==> config.mk <==
export PLATFORM = asap7
export DESIGN_NAME = bit_serializer
export DESIGN_NICKNAME = d
export VERILOG_FILES = /design/src/rtl/bit_serializer_pkg.sv /design/src/rtl/sync_fifo.sv /design/src/rtl/bit_serializer.sv
export SDC_FILE = /design/constraint.sdc
export NUM_CORES = 1
export LEC_CHECK = 0
export BUFFER_PORTS_ARGS = -buffer_cell BUFx2_ASAP7_75t_R
export CAP_MARGIN = 20
export CORE_UTILIZATION = 35
export CORNER = TC
export CTS_BUF_LIST = BUFx4_ASAP7_75t_R
export CTS_CLUSTER_DIAMETER = 25
export DETAILED_ROUTE_END_ITERATION = 7
export HOLD_SLACK_MARGIN = 5.0
export PLACE_DENSITY = 0.5
export SLEW_MARGIN = 5
export SYNTH_ARGS = -nofsm -noshare
export SYNTH_HDL_FRONTEND = slang
export SYNTH_SLANG_ARGS = --single-unit
==> constraint.sdc <==
# times in ps, capacitances in fF
create_clock -name clk -period 230 [get_ports clk]
set_input_delay 46 -clock clk [delete_from_list [all_inputs] [get_ports clk]]
set_output_delay 46 -clock clk [all_outputs]
set_load 1 [all_outputs]
==> src/rtl/bit_serializer_pkg.sv <==
// Shared types and helpers for the bit serializer and its FIFO.
//   state_t  : serializer FSM state encoding
//   level_w  : width needed to hold a FIFO occupancy of 0..depth
package bit_serializer_pkg;

  typedef enum logic {
    IDLE  = 1'b0,
    SHIFT = 1'b1
  } state_t;

  function automatic int level_w(input int depth);
    return $clog2(depth + 1);
  endfunction

endpackage

==> src/rtl/sync_fifo.sv <==
// Single-clock FIFO with occupancy counter.
// Ports:
//   clk, rst_n       clock, synchronous active-low reset
//   push, wr_data    write request and data (ignored while full)
//   pop, rd_data     read request (ignored while empty); rd_data shows the head
//   full, empty      derived from level
//   level            number of stored words
module sync_fifo
  import bit_serializer_pkg::*;
#(
  parameter int WIDTH = 8,
  parameter int DEPTH = 4
) (
  input  logic                        clk,
  input  logic                        rst_n,
  input  logic                        push,
  input  logic [WIDTH-1:0]            wr_data,
  input  logic                        pop,
  output logic [WIDTH-1:0]            rd_data,
  output logic                        full,
  output logic                        empty,
  output logic [level_w(DEPTH)-1:0]   level
);

  localparam int PTR_W = $clog2(DEPTH);
  localparam int LVL_W = level_w(DEPTH);

  logic [WIDTH-1:0] mem [DEPTH];
  logic [PTR_W-1:0] wr_ptr;
  logic [PTR_W-1:0] rd_ptr;
  logic             do_push;
  logic             do_pop;

  assign full    = (level == LVL_W'(DEPTH));
  assign empty   = (level == '0);
  assign do_push = push && !full;
  assign do_pop  = pop && !empty;
  assign rd_data = mem[rd_ptr];

  // DEPTH is a power of two, so pointers wrap on their own.
  always_ff @(posedge clk) begin
    if (!rst_n) begin
      wr_ptr <= '0;
      rd_ptr <= '0;
      level  <= '0;
    end else begin
      if (do_push) wr_ptr <= wr_ptr + 1'b1;
      if (do_pop)  rd_ptr <= rd_ptr + 1'b1;
      case ({do_push, do_pop})
        2'b10:   level <= level + 1'b1;
        2'b01:   level <= level - 1'b1;
        default: level <= level;
      endcase
    end
  end

  // Storage has no reset; only entries written by an accepted push are ever read.
  always_ff @(posedge clk) begin
    if (rst_n && do_push) mem[wr_ptr] <= wr_data;
  end

endmodule

==> src/rtl/bit_serializer.sv <==
// Parallel-to-serial feeder: buffers words in a FIFO and streams them out
// one bit per clock with no gaps between queued words; idle fill otherwise.
// Ports:
//   clk, rst_n            clock, synchronous active-low reset
//   in_valid/in_ready     upstream handshake (in_ready = FIFO not full)
//   in_data               word to serialize
//   bit_stream            registered serial bit (IDLE_BIT when idle)
//   bit_valid             registered, high while bit_stream carries data
//   underrun              registered pulse when data runs out into idle fill
//   fifo_level            queued words, excluding the one in the shifter
//
// state | meaning
// IDLE  | no word in shifter, driving IDLE_BIT
// SHIFT | a word is being shifted out, bit_cnt bits already driven
module bit_serializer
  import bit_serializer_pkg::*;
#(
  parameter int   WIDTH     = 8,
  parameter int   DEPTH     = 4,
  parameter bit   MSB_FIRST = 1'b1,
  parameter logic IDLE_BIT  = 1'b0
) (
  input  logic                        clk,
  input  logic                        rst_n,
  input  logic                        in_valid,
  output logic                        in_ready,
  input  logic [WIDTH-1:0]            in_data,
  output logic                        bit_stream,
  output logic                        bit_valid,
  output logic                        underrun,
  output logic [level_w(DEPTH)-1:0]   fifo_level
);

  localparam int CNT_W = $clog2(WIDTH + 1);

  state_t           state_q, state_d;
  logic [CNT_W-1:0] cnt_q, cnt_d;
  logic [WIDTH-1:0] sreg_q, sreg_d;
  logic             bit_d, valid_d, under_d;
  logic             pop;
  logic             push;
  logic             fifo_full;
  logic             fifo_empty;
  logic [WIDTH-1:0] head;

  // Ready depends on full only; a same-cycle pop does not open a slot.
  assign in_ready = !fifo_full;
  assign push     = in_valid && in_ready;

  sync_fifo #(
    .WIDTH (WIDTH),
    .DEPTH (DEPTH)
  ) u_fifo (
    .clk     (clk),
    .rst_n   (rst_n),
    .push    (push),
    .wr_data (in_data),
    .pop     (pop),
    .rd_data (head),
    .full    (fifo_full),
    .empty   (fifo_empty),
    .level   (fifo_level)
  );

  always_comb begin
    state_d = state_q;
    cnt_d   = cnt_q;
    sreg_d  = sreg_q;
    bit_d   = bit_stream;
    valid_d = bit_valid;
    under_d = 1'b0;
    pop     = 1'b0;

    if (state_q == SHIFT && cnt_q != CNT_W'(WIDTH)) begin
      sreg_d  = MSB_FIRST ? (sreg_q << 1) : (sreg_q >> 1);
      bit_d   = MSB_FIRST ? sreg_d[WIDTH-1] : sreg_d[0];
      cnt_d   = cnt_q + 1'b1;
    end else if (!fifo_empty) begin
      // Word boundary (or idle) with data queued: load and emit its first bit.
      pop     = 1'b1;
      sreg_d  = head;
      bit_d   = MSB_FIRST ? head[WIDTH-1] : head[0];
      valid_d = 1'b1;
      cnt_d   = CNT_W'(1);
      state_d = SHIFT;
    end else begin
      bit_d   = IDLE_BIT;
      valid_d = 1'b0;
      under_d = (state_q == SHIFT);
      cnt_d   = '0;
      state_d = IDLE;
    end
  end

  always_ff @(posedge clk) begin
    if (!rst_n) begin
      state_q    <= IDLE;
      cnt_q      <= '0;
      sreg_q     <= '0;
      bit_stream <= IDLE_BIT;
      bit_valid  <= 1'b0;
      underrun   <= 1'b0;
    end else begin
      state_q    <= state_d;
      cnt_q      <= cnt_d;
      sreg_q     <= sreg_d;
      bit_stream <= bit_d;
      bit_valid  <= valid_d;
      underrun   <= under_d;
    end
  end

endmodule

; After elaboration in Yosys (flattened, before gate mapping)
; Memory sizes are Yosys's and may differ from the RTL's. A register that Yosys moved wholly into a read port is not among the register bits.
; Cells that the tools add are included.
[op_classes]
bitwise = 2
n_eq_ne = 5
n_reduce_logical = 11
add_sub_neg = 5
n_lt_le_gt_ge = 0
div = 0
n_mul = 0
shift = 0
mux = 13
[ops]
columns = cell, count
row1 = $mux 7, 2
row2 = $mux 1, 7
row3 = $pmux 3 s2, 1
row4 = $logic_and 1x1->1, 5
row5 = $add 2x1->2 const B, 2
row6 = $add 4x1->4 const B, 1
row7 = $mux 2, 2
row8 = $mux 4, 1
row9 = $ne 4x4->1 const B, 1
row10 = $add 3x1->3 const B, 1
row11 = $eq 3x3->1 const B, 1
row12 = $logic_not 3->1, 1
row13 = $reduce_or 3->1, 1
row14 = $sub 3x1->3 const B, 1
row15 = $eq 2x1->1 const B, 1
row16 = $eq 2x2->1 const B, 1
row17 = $logic_not 1->1, 2
row18 = $ne 2x1->1 const B, 1
row19 = $not 1->1, 2
row20 = $reduce_bool 2->1, 1
row21 = $reduce_or 2->1, 1
[totals]
output_inout_bits = 7
regBits = 21
romBits = 0
latchBits = 0
ram_bits = 32
mem_count = 1
[memory_table]
columns = memory, words, word_bits, rd, rd_ports_with_merged_regs, wr, line_no
row1 = u_fifo.mem, 4, 8, 1, 1, 1, sync_fifo.sv:28  ; logic [WIDTH-1:0] mem [DEPTH];

; Depth between registers and ports, before layout
; Gate-level depths: netlist of the first run.
[depth]
depth_word = 7
ltp_mapped = 7
ltp_nobuf = 4

; Cells and area by module
; From an unflattened synthesis of the first run, not the netlist that was laid out.
[hier_totals]
cells_unflattened = 304
area_unflattened_um2 = 38.666
[by_module_without_submodules]
columns = module, cells_per_inst, n_inst, seq_area_each_um2, area_each_um2
row1 = sync_fifo, 233, 1, 11.956, 29.437
row2 = bit_serializer, 71, 1, 4.082, 9.229

; Least setup slack after synthesis of the first run
; OpenSTA, ideal clock, no wires.
[synth_path]
path_kind = register to register
startpoint = reg cnt_q[1]
endpoint = reg u_fifo.level[1]
stages_incl_launch_ff = 6
slack_ps = 6.9
period_less_slack_ps = 223.1
t_arrival_ps = 202.5
required_time_ps = 209.5
path_cell_list = DFFHQNx1 NAND2x1 OA31x2 BUFx3 AO21x1 AND5x2
[synth_between]
elab_chain_len = 6
elab_cells_between_ends = 8
[synth_rtl]
columns = item, line_no
row1 = from (decl), bit_serializer.sv:37  ; logic [CNT_W-1:0] cnt_q, cnt_d;
row2 = from (signal assigned), bit_serializer.sv:105  ; cnt_q <= cnt_d;
row3 = $ne 4x4->1 *, bit_serializer.sv:74  ; if (state_q == SHIFT && cnt_q != CNT_W'(WIDTH)) begin
row4 = $logic_and 1x1->1 *, bit_serializer.sv:74
row5 = $mux 1 *, bit_serializer.sv:74
row6 = $logic_and 1x1->1 *, sync_fifo.sv:37  ; assign do_pop = pop && !empty;
row7 = $eq 2x1->1 or $eq 2x2->1 (tied branches), sync_fifo.sv:49  ; case ({do_push, do_pop})
row8 = $pmux 3 s2 or $reduce_bool 2->1 (tied branches), --
row9 = to (signal assigned), sync_fifo.sv:50  ; 2'b10: level <= level + 1'b1;
row10 = to (signal assigned), sync_fifo.sv:51  ; 2'b01: level <= level - 1'b1;
row11 = to (signal assigned), sync_fifo.sv:52  ; default: level <= level;
row12 = to (decl), sync_fifo.sv:22  ; output logic [level_w(DEPTH)-1:0] level
; Every way passes the cells marked *; elsewhere a longest branch is shown, timed or not.
; A chain may end at the register's enable or synchronous reset.

; Final worst setup path of the first run
[layout_path]
startpoint = reg u_fifo.level[1]
endpoint = out in_ready
[layout_between]
elab_chain_len = 2
[layout_rtl]
columns = item, line_no
row1 = $eq 3x3->1, sync_fifo.sv:34  ; assign full = (level == LVL_W'(DEPTH));
row2 = $logic_not 1->1, bit_serializer.sv:47  ; assign in_ready = !fifo_full;
row3 = to (decl), bit_serializer.sv:26  ; output logic in_ready,
; No other way between the ends.

==> results of run 1 <==
==> layout by cell type (no fill, tap or decap), types with 4 or more instances in the layout <==
| master | netlist | layout |
|---|---|---|
| BUFx4 | 0 | 5 |
| BUFx6f | 3 | 8 |
| AND2x2 | 11 | 10 |
| NAND2x2 | 3 | 7 |
| AO32x1 | 4 | 4 |
| BUFx2 | 7 | 16 |
| AO21x1 | 33 | 33 |
| OA21x2 | 8 | 8 |
| DFFHQNx1 | 55 | 55 |
| AO21x2 | 10 | 10 |
| BUFx3 | 7 | 26 |
| OR3x1 | 6 | 6 |
| NAND2x1 | 23 | 20 |
| INVx1 | 53 | 50 |
| AND3x1 | 41 | 39 |
| OA211x2 | 19 | 19 |
==> worst max path at each step <==
stage                                from               to  depth (start not counted)
after floorplan                  cnt_q[1]  u_fifo.level[1]                          5
after global placement    u_fifo.level[0]         register                          4
after detailed placement  u_fifo.level[1]       bit_stream                          5
after CTS                 u_fifo.level[1]         in_ready                          4
after global routing      u_fifo.level[1]         in_ready                          4
final                     u_fifo.level[1]         in_ready                          4
==> stage by stage <==
stage / TNS, ps / std cells / instance area, sq um / hold slack [ps] / total power [mW]
finish: -103 / 423 / 44.6 / 17.9 / 0.970
global route: -277 / 423 / 44.6 / 16.4 / 1.00
CTS: -15.9 / 416 / 43.7 / 17.3 / 0.951
detailed placement: 0 / 399 / 41.8 / 65.0 / 0.789
global placement: 0 / 399 / 41.8 / 64.8 / 0.790
floorplan: 0 / 305 / 38.2 / 63.6 / 0.733
==> power by group through the flow <==
stage	logic (mW)	clock network [mW]	registers, mW
5_1_grt	0.409	0.151	0.442
3_5_place_dp	0.337	0	0.452
3_3_place_gp	0.338	0	0.452
4_1_cts	0.369	0.143	0.438
6_report	0.390	0.142	0.438
2_1_floorplan	0.286	0	0.447
==> kinds of logic after synthesis <==
kind of cell	synth area share, %
DFF	42.0
AOI/OAI and AO/OA	23.0
and+or+nand+nor	22.7
buffers and inverters	11.0
xor gates and xnor gates	1.26
==> layout make-up <==
cell class / instances / area share, %
clock buffers: 5 / 1.14
clock inverters: 3 / 0.523
inverters: 54 / 5.49
multi-input cells: 180 / 41.6
flip-flops and latches: 55 / 36.0
well taps: 76 / 4.97
repair buffers: 50 / 10.3
==> timing repair <==
action | CTS | global route
gates resized for setup | 10 | 10
setup buffers | 9 | 2
endpoints found under the hold margin | 0 | 0
setup endpoints to repair | 4 | 44
gates cloned | 0 | 5
pin swaps | 3 | 24
==> cells in the mapped netlist, types with 2 or more instances <==
cell type / number / area (sq um)
OA21x2: 8 / 0.816
BUFx3: 7 / 0.612
AO222x2: 3 / 0.525
AO32x1: 4 / 0.467
DFFHQNx1: 55 / 16.0
OR3x1: 6 / 0.525
NAND2x1: 23 / 2.01
AND4x1: 2 / 0.204
INVx1: 53 / 2.32
NAND2x2: 3 / 0.437
OR4x1: 2 / 0.204
BUFx6f: 3 / 0.437
AO21x1: 33 / 2.89
AND3x1: 41 / 3.59
AO21x2: 10 / 1.02
BUFx2: 7 / 0.510
XNOR2x2: 2 / 0.321
AND2x2: 11 / 0.962
OA211x2: 19 / 2.22
==> worst min-delay path: stages <==
cell	delay, ps
BUFx2	18
AND3x1	16
AO21x1	17
==> metal layers <==
layer / vias up / part of all wire [%] / GRT usage, %
M6: 0 / 0 / 0
M4: 15 / 4.9 / 1.79
M2: 1461 / 45 / 15.2
M5: 0 / 1.6 / 1.39
M7: - / 0 / 0
M1: 1110 / - / -
M3: 88 / 48 / 11.8
==> state kept, by name, summed over array words and instances, names as in the netlist, named ones only <==
register	count
u_fifo.mem	32
sreg_q	7
cnt_q	4
u_fifo.level	3
u_fifo.rd_ptr	2
u_fifo.wr_ptr	2
bit_stream	1
state_q	1
underrun	1
==> impl_results.md, run 1 <==
- Required time of the critical path: 184 ps
- DRC: 0
- Worst hold path class: input port to register
- Most used cell, CP: BUFx3
- Worst Tran Pin Value: 65.3 ps
- Sw Pwr: 0.313 mW
- Peak supply drop: 7.41 mV
- DR WL M4: 39 um
- Cells after Synth: 305
- Vias in the first global route: 2448
- Period utilisation layout: 104%
- Worst flop-to-flop path startpoint: u_fifo.level[0]
- Int Power: 0.657 mW
- CTS buffer count: 5
- Clk buf depth: 2
- CP max stage delay: 59 ps
- Share of the yosys chip area belonging to registers: 42.0%
- Routed len/inst: 1.88 um
- Post-synthesis cell area: 38.2 sq um
- Pwr Density: 21700 nW/um^2
- Critical path launch point type: register
- IO buf count: 17
- Number of setup violations in the final report: 26
- Slowest cell on crit path: DFFHQNx1
- Main flop type after synthesis: DFFHQNx1
- Reg area: 16.0 sq um
- Hold Fails Final Rpt: 0
- Critical Path End Type: output port
- Comb power frac: 40.2%
- Ant. Diodes: 0
- # H-tree levels: 2
- Fraction of power spent switching nets: 32.3%
- Outcome: complete, but fails checks
- HPWL Detailed: 529 um
- Max Slew Vio Count: 0
- First-pass GRT wire length: 1200 um
- R2r setup slk: -7 ps
- Distinct cell type count after synthesis: 32
- Via count: 2674
- Final min period: 239 ps
- Core Rows: 38
- Worst setup path class: register to output port
- Worst-Skew Late Latency: 61 ps
- Fin nets: 357
- RSZ-0062 raised after global routing: yes
- Place WS: 6.76 ps
- Relative slew slack: 79.6%
- Reg-to-Reg End: u_fifo.mem[2][3]
- Root buf cell: BUFx4
- Drt first-iter violations: 96
- Hold_buf cts: 0
- Clock Skew: 4.45 ps
- Final GP Congestion: 0.524
- Grt ovf: 0
- Layout cell share with drive strength beyond 1: 38.0%
- Final WS setup: -8.81 ps
- WP buf/inv: 2
- Largest net degree at the start of global routing: 26
- Crit Path Max Fanout: 2
- Die Height: 12.4 um
- Ports: 18
- Worst hold start: in_data[0]
- Synth warn: 1
- Multi-input logic area: 18.5 sq um
- Sequential power share: 45.2%
- CP cell instances: BUFx3 -> AND2x4 -> NAND2x2 -> BUFx3
- Detail Route Antenna Nets: 0
- Syn_area_per_cell: 0.125 sq um
- Routed vias/inst: 6.32
- Clk sink count: 55
- Clock transition at path regs: 33 ps
- Wirelength, routed: 796 um
- Clock network power share: 14.6%
- Reg2Reg Depth: 6
- WL M2: 360 um
- Core box area: 106 sq um
- Max-cap viol count: 0
- Fillcell total: 564
- Cell family with most CP delay: flip-flops
- CP Data Arrival Time: 193 ps
- Failing checks: negative setup slack
- Asr flop ratio synth: 0%
- F_max: 4.19 GHz
- Layout area overhead: 16.8%
- Starting Density: 35.9%
- First-pass DRT Iterations: 4
- Worst hold stages: 3
- Pleak: 40.7 nW
- Total GRT Usage: 6.17%
- Die Area: 155 sq um
- WHS Endpoint: u_fifo.mem[1][0]
- #FFs+latches synth: 55
- Mapped Nets: 316
- CTS tree: built
- Post-layout util: 41.9%
- WL M3: 383 um
- Die width: 12.4 um
Note: power is estimated with default switching activity, not from simulation.
==> run 2: changes to the inputs <==
--- a/config.mk
+++ b/config.mk
@@ -14,7 +14,7 @@
 export DETAILED_ROUTE_END_ITERATION = 7
 export HOLD_SLACK_MARGIN = 5.0
 export PLACE_DENSITY = 0.5
-export SLEW_MARGIN = 5
+export SLEW_MARGIN = 30
 export SYNTH_ARGS = -nofsm -noshare
 export SYNTH_HDL_FRONTEND = slang
 export SYNTH_SLANG_ARGS = --single-unit
==> constraint.sdc (replaced) <==
# times in ps, capacitances in fF
create_clock -name clk -period 300 [get_ports clk]
set_input_delay 60 -clock clk [delete_from_list [all_inputs] [get_ports clk]]
set_output_delay 60 -clock clk [all_outputs]
set_load 1 [all_outputs]
==> run 2 against run 1 <==
Effect of this change: the run now ends clean; final cell count is 7.1% lower; critical path type unchanged; largest cell class unchanged; critical endpoint unchanged; sequential share of layout area increased by 3.1 points; critical path depth decreased by 1; global-route usage shrank 0.55 points; clock power decreased by 24%.
==> impl_results.md, run 2 (synthesized netlist as in run 1, its figures left out) <==
- Largest register FFs: 32 (unchanged)
- Final min period: 282 ps
- # H-tree levels: 2 (unchanged)
- Root buf cell: BUFx4 (unchanged)
- Max-cap viol count: 0 (unchanged)
- Die Height: 12.4 um (unchanged)
- Grt ovf: 0 (unchanged)
- Pwr Total: 0.686 mW (was 0.970 mW)
- Sw Pwr: 0.218 mW (was 0.313 mW)
- RSZ-0062 raised after global routing: no (was yes)
- Period utilisation layout: 93.9%
- Int Power: 0.468 mW (was 0.657 mW)
- Comb power frac: 34.7% (was 40.2%)
- Setup Total Neg Slack: 0 ps (was -103 ps)
- Relative slew slack: 71.5% (was 79.6%)
- Routed len/inst: 1.76 um (was 1.88 um)
- Fraction of power spent switching nets: 31.8% (was 32.3%)
- Routed vias/inst: 6.32 (about the same)
- Largest net degree at the start of global routing: 33 (was 26)
- Crit Path Max Fanout: 6 (was 2)
- Worst hold path class: input port to register (unchanged)
- Worst hold stages: 3 (unchanged)
- Worst Tran Pin Value: 91.1 ps (was 65.3 ps)
- Starting Density: 35.9% (unchanged)
- F_max: 3.55 GHz
- Layout area overhead: 7.56% (was 16.8%)
- Number of setup violations in the final report: 0 (was 26)
- Clk buf depth: 2 (unchanged)
- Pwr Density: 16700 nW/um^2 (was 21700 nW/um^2)
- Final GP Congestion: 0.517 (was 0.524)
- IO buf count: 17 (unchanged)
- First-pass GRT wire length: 1090 um (was 1200 um)
- Slowest cell on crit path: DFFHQNx1 (unchanged)
- Worst-Skew Late Latency: 60 ps (was 61 ps)
- Reg with most FFs: u_fifo.mem (unchanged)
- Clock transition at path regs: 30 ps (was 33 ps)
- DRC: 0 (unchanged)
- Layout cell share with drive strength beyond 1: 29.7% (was 38.0%)
- CP cell instances: INVx1 -> NAND2x1 -> BUFx2 (was BUFx3 -> AND2x4 -> NAND2x2 -> BUFx3)
- CTS buffer count: 5 (unchanged)
- Die Area: 155 sq um (unchanged)
- Drt first-iter violations: 50 (was 96)
- Commonest cells after routing, fill and taps aside: DFFHQNx1, INVx1, AND3x1, AO21x1, NAND2x1 (was DFFHQNx1, INVx1, AND3x1, AO21x1, BUFx3)
- Critical path launch point type: register (unchanged)
- Worst setup path class: register to output port (unchanged)
- CP Data Arrival Time: 222 ps (was 193 ps)
- Core Rows: 38 (unchanged)
- Total GRT Usage: 5.62% (was 6.17%)
- # Post-CTS Setup Buffers: 0 (was 9)
- Clock network power share: 15.8% (was 14.6%)
- DR WL M4: 39 um (unchanged)
- Outcome: completed (was complete, but fails checks)
- Clk sink count: 55 (unchanged)
- Ports: 18 (unchanged)
- Peak supply drop: 4.54 mV (was 7.41 mV)
- Hold_buf cts: 0 (unchanged)
- Via count: 2483 (was 2674)
- HPWL Detailed: 494 um (was 529 um)
- Core box area: 106 sq um (unchanged)
- Max Slew Vio Count: 0 (unchanged)
- Reg2Reg Depth: 4 (was 6)
- Fin nets: 327 (was 357)
- CP max stage delay: 79 ps (was 59 ps)
- CTS resizes: 0 (was 10)
- Pleak: 34.5 nW (was 40.7 nW)
- WL M2: 324 um (was 360 um)
- Ant. Diodes: 0 (unchanged)
- Sequential power share: 49.5% (was 45.2%)
- WL M3: 312 um (was 383 um)
- Die width: 12.4 um (unchanged)
- Hold Fails Final Rpt: 0 (unchanged)
- First-pass DRT Iterations: 4 (unchanged)
- Most common cell after layout, fill and taps aside: DFFHQNx1 (unchanged)
- Vias in the first global route: 2227 (was 2448)
- Wirelength, routed: 692 um (was 796 um)
- Clock Skew: 4.70 ps (was 4.45 ps)
- Detail Route Antenna Nets: 0 (unchanged)
- Critical Path End Type: output port (unchanged)
- Regs by FF count: u_fifo.mem x32, sreg_q x7, cnt_q x4 (unchanged)
- CTS tree: built (unchanged)
- Required time of the critical path: 240 ps (was 184 ps)
## run 2: cell types whose count changed in the layout (fill, tap and decap cells not counted), sizes merged
| cell | change |
|---|---|
| NAND2 | -1 |
| INV | -1 |
| BUF | -27 |
| AND3 | -1 |
## run 2: per-stage QoR
stage	hold WS [ps]	instances	util [%]	instance area, sq um	worst slack, ps
2_1_floorplan	63.6	305	-	38.2	72.2
3_3_place_gp	64.8	385	37.9	40.3	44.3
3_5_place_dp	65.1	385	37.9	40.3	45.5
4_1_cts	33.0	393	38.6	41.1	18.5
5_1_grt	31.3	393	38.6	41.1	9.19
6_report	34.0	393	38.6	41.1	18.4
## run 2: path summary, 6_finish.rpt
kind	to	from	slack, ps
hold reg to reg	u_fifo.mem[2][0]	u_fifo.mem[2][0]	65
setup reg to reg	u_fifo.mem[3][0]	u_fifo.level[1]	44
hold / removal	u_fifo.mem[1][0]	in_data[0]	34
setup / recovery	in_ready	u_fifo.level[2]	18
## run 2: cell type report
class	count	area, sq um
fillers	553	65.3
multi-input cells	178	17.9
flip-flops and latches	55	16.0
inverters	54	2.38
well taps	76	2.22
repair buffers	22	1.74
clock buffers	6	0.612
clock inverters	2	0.146
## run 2: power groups by stage
stage | Sequential [mW] | Clock, mW | Combinational, mW
6_report | 0.340 | 0.108 | 0.238
4_1_cts | 0.340 | 0.111 | 0.239
5_1_grt | 0.343 | 0.118 | 0.252
3_5_place_dp | 0.350 | 0 | 0.238
3_3_place_gp | 0.350 | 0 | 0.239
2_1_floorplan | 0.342 | 0 | 0.220
## run 2: critical path: cells and delay by family, from the launching register on
kind | cells | cell delay, ps
buffers and inverters | 2 | 58
DFF | 1 | 79
and+or+nand+nor | 1 | 25
## run 2: routing by layer
metal | track usage, % | share of wire [%]
M3 | 10.3 | 45
M2 | 14.1 | 47
M6 | 0 | 0
M4 | 1.71 | 5.6
M5 | 1.52 | 2.3
M7 | 0 | 0
==> run 3: changes to the inputs <==
--- a/config.mk
+++ b/config.mk
@@ -12,8 +12,9 @@
 export CTS_BUF_LIST = BUFx4_ASAP7_75t_R
 export CTS_CLUSTER_DIAMETER = 25
 export DETAILED_ROUTE_END_ITERATION = 7
-export HOLD_SLACK_MARGIN = 5.0
+export HOLD_SLACK_MARGIN = 6.0
 export PLACE_DENSITY = 0.5
+export RECOVER_POWER = 25
 export SLEW_MARGIN = 30
 export SYNTH_ARGS = -nofsm -noshare
 export SYNTH_HDL_FRONTEND = slang
==> run 3 against run 2 <==
Effect of this change: utilization fell by 0.055 points; routed wire length fell by 0.14%; global-route usage did not move; clock-buffer cell count did not move; via count rose by 0.36%; sequential share of layout area rose by 0.056 points; clock power barely moved; die area did not move; sequential power barely moved; critical path depth did not move; critical endpoint unchanged; setup slack improved by 6.5 ps; largest cell class unchanged; first-iteration DRC count fell by 30%.
==> impl_results.md, run 3 (synthesized netlist as in run 1, its figures left out) <==
- Ports: 18 (unchanged)
- Via count: 2492 (was 2483)
- Worst Setup SP: u_fifo.level[1] (was u_fifo.level[2])
- Commonest cells after routing, fill and taps aside: DFFHQNx1, INVx1, AND3x1, AO21x1, NAND2x1 (unchanged)
- Worst flop-to-flop path startpoint: u_fifo.level[1] (unchanged)
- CP Data Arrival Time: 215 ps (was 222 ps)
- Pwr Density: 16700 nW/um^2 (about the same)
- DRC: 0 (unchanged)
- Grt ovf: 0 (unchanged)
- Largest register FFs: 32 (unchanged)
- Cell family with most CP delay: flip-flops (unchanged)
- Die Area: 155 sq um (unchanged)
- Layout area overhead: 7.41% (was 7.56%)
- Critical Path End Type: output port (unchanged)
- Fin nets: 327 (unchanged)
- Hold Fails Final Rpt: 0 (unchanged)
- Clk buf depth: 2 (unchanged)
- Reg2Reg Depth: 4 (unchanged)
- Final min period: 275 ps (was 282 ps)
- Core Rows: 38 (unchanged)
- CTS resizes: 0 (unchanged)
- Hold_buf cts: 0 (unchanged)
- Int Power: 0.467 mW (was 0.468 mW)
- CP cell instances: AND2x2 -> NAND2x1 -> BUFx2 (was INVx1 -> NAND2x1 -> BUFx2)
- Slowest cell on crit path: DFFHQNx1 (unchanged)
- WP depth: 3 (unchanged)
- Root buf cell: BUFx4 (unchanged)
- Wirelength, routed: 691 um (was 692 um)
- CTS buffer count: 5 (unchanged)
- Max Slew Vio Count: 0 (unchanged)
- Die Height: 12.4 um (unchanged)
- Regs by FF count: u_fifo.mem x32, sreg_q x7, cnt_q x4 (unchanged)
- First-pass GRT wire length: 1090 um (unchanged)
- CP max stage delay: 79 ps (about the same)
- Vias in the first global route: 2227 (unchanged)
- Critical path launch point type: register (unchanged)
- Worst hold stages: 3 (unchanged)
- Drt first-iter violations: 35 (was 50)
- F_max: 3.63 GHz (was 3.55 GHz)
- Die width: 12.4 um (unchanged)
- Ant. Diodes: 0 (unchanged)
- Core box area: 106 sq um (unchanged)
- # H-tree levels: 2 (unchanged)
- Largest net degree at the start of global routing: 33 (unchanged)
- Clock transition at path regs: 30 ps (about the same)
- DR WL M4: 32 um (was 39 um)
- Reg with most FFs: u_fifo.mem (unchanged)
- # Post-CTS Setup Buffers: 0 (unchanged)
- Comb power frac: 34.6% (was 34.7%)
- First-pass DRT Iterations: 2 (was 4)
- Detail Route Antenna Nets: 0 (unchanged)
- Clock Skew: 4.30 ps (was 4.70 ps)
- Pleak: 34.4 nW (was 34.5 nW)
- CTS tree: built (unchanged)
- Clk sink count: 55 (unchanged)
- Period utilisation layout: 91.7% (was 93.9%)
- RSZ-0062 raised after global routing: no (unchanged)
- Required time of the critical path: 240 ps (about the same)
- Relative slew slack: 71.2% (was 71.5%)
- Sequential power share: 49.6% (was 49.5%)
- Routed vias/inst: 6.34 (was 6.32)
- Pwr Total: 0.685 mW (was 0.686 mW)
- Routed len/inst: 1.76 um (about the same)
- WL M2: 330 um (was 324 um)
- Number of setup violations in the final report: 0 (unchanged)
- HPWL Detailed: 494 um (unchanged)
- Peak supply drop: 4.28 mV (was 4.54 mV)
- IO buf count: 17 (unchanged)
- Worst hold start: in_data[0] (unchanged)
- Worst setup path class: register to output port (unchanged)
- WL M3: 313 um (was 312 um)
- Most common cell after layout, fill and taps aside: DFFHQNx1 (unchanged)
- Setup Total Neg Slack: 0 ps (unchanged)
- Starting Density: 35.9% (unchanged)
- Crit Path Max Fanout: 7 (was 6)
- WP buf/inv: 1 (was 2)
- Layout cell share with drive strength beyond 1: 29.3% (was 29.7%)
- Sw Pwr: 0.218 mW (about the same)
- Final GP Congestion: 0.517 (unchanged)
- Worst-Skew Late Latency: 60 ps (about the same)
- Fraction of power spent switching nets: 31.8% (about the same)
- Clock network power share: 15.8% (about the same)
- Worst Tran Pin Value: 92.1 ps (was 91.1 ps)
- Total GRT Usage: 5.62% (unchanged)
- Worst hold path class: input port to register (unchanged)
- Outcome: completed (unchanged)
- Max-cap viol count: 0 (unchanged)
run 3: changes by cell type in the layout (fill, tap and decap cells not counted):
cell     delta
NAND2x1     +1
NAND2x2     -1
run 3: power groups by stage:
stage	combinational (mW)	clock, mW	sequential [mW]
finish	0.237	0.108	0.340
global route	0.250	0.118	0.343
global placement	0.239	0	0.350
floorplan	0.220	0	0.342
CTS	0.239	0.111	0.340
detailed placement	0.238	0	0.350
run 3: layer usage:
metal	vias up	track usage, %	share of wire [%]
M1	1047	-	-
M2	1353	14.1	48
M3	78	10.3	45
M4	14	1.71	4.6
M5	0	1.52	2.2
M6	0	0	0
M7	-	0	0
run 3: stage by stage:
stage | setup WS [ps] | area (sq um) | util (%) | hold WS, ps | std cells
finish | 24.9 | 41.0 | 38.5 | 33.7 | 393
global route | 15.2 | 41.0 | 38.5 | 31.3 | 393
CTS | 18.5 | 41.1 | 38.6 | 33.0 | 393
detailed placement | 45.5 | 40.3 | 37.9 | 65.1 | 385
global placement | 44.3 | 40.3 | 37.9 | 64.8 | 385
floorplan | 72.2 | 38.2 | - | 63.6 | 305
run 3: worst register-to-register path, stage by stage, from the launching register on:
cell and delay, ps:
DFFHQNx1 81, NAND2x1 24, OA211x2 68, NAND2x2 46, AO21x1 27
run 3: worst paths after layout:
check,end,slack (ps)
worst min-delay path,u_fifo.mem[1][0],34
worst min register to register,u_fifo.mem[2][0],64
worst max register to register,u_fifo.mem[3][0],44
worst max-delay path,in_ready,25
run 3: area by class of cell:
type,instances,area (sq um)
timing repair buffer,22,1.74
clock buffer,6,0.612
clock inverter,2,0.146
sequential,55,16.0
inverter,54,2.38
fill,554,65.4
multi-input combinational,178,17.9
tap,76,2.22
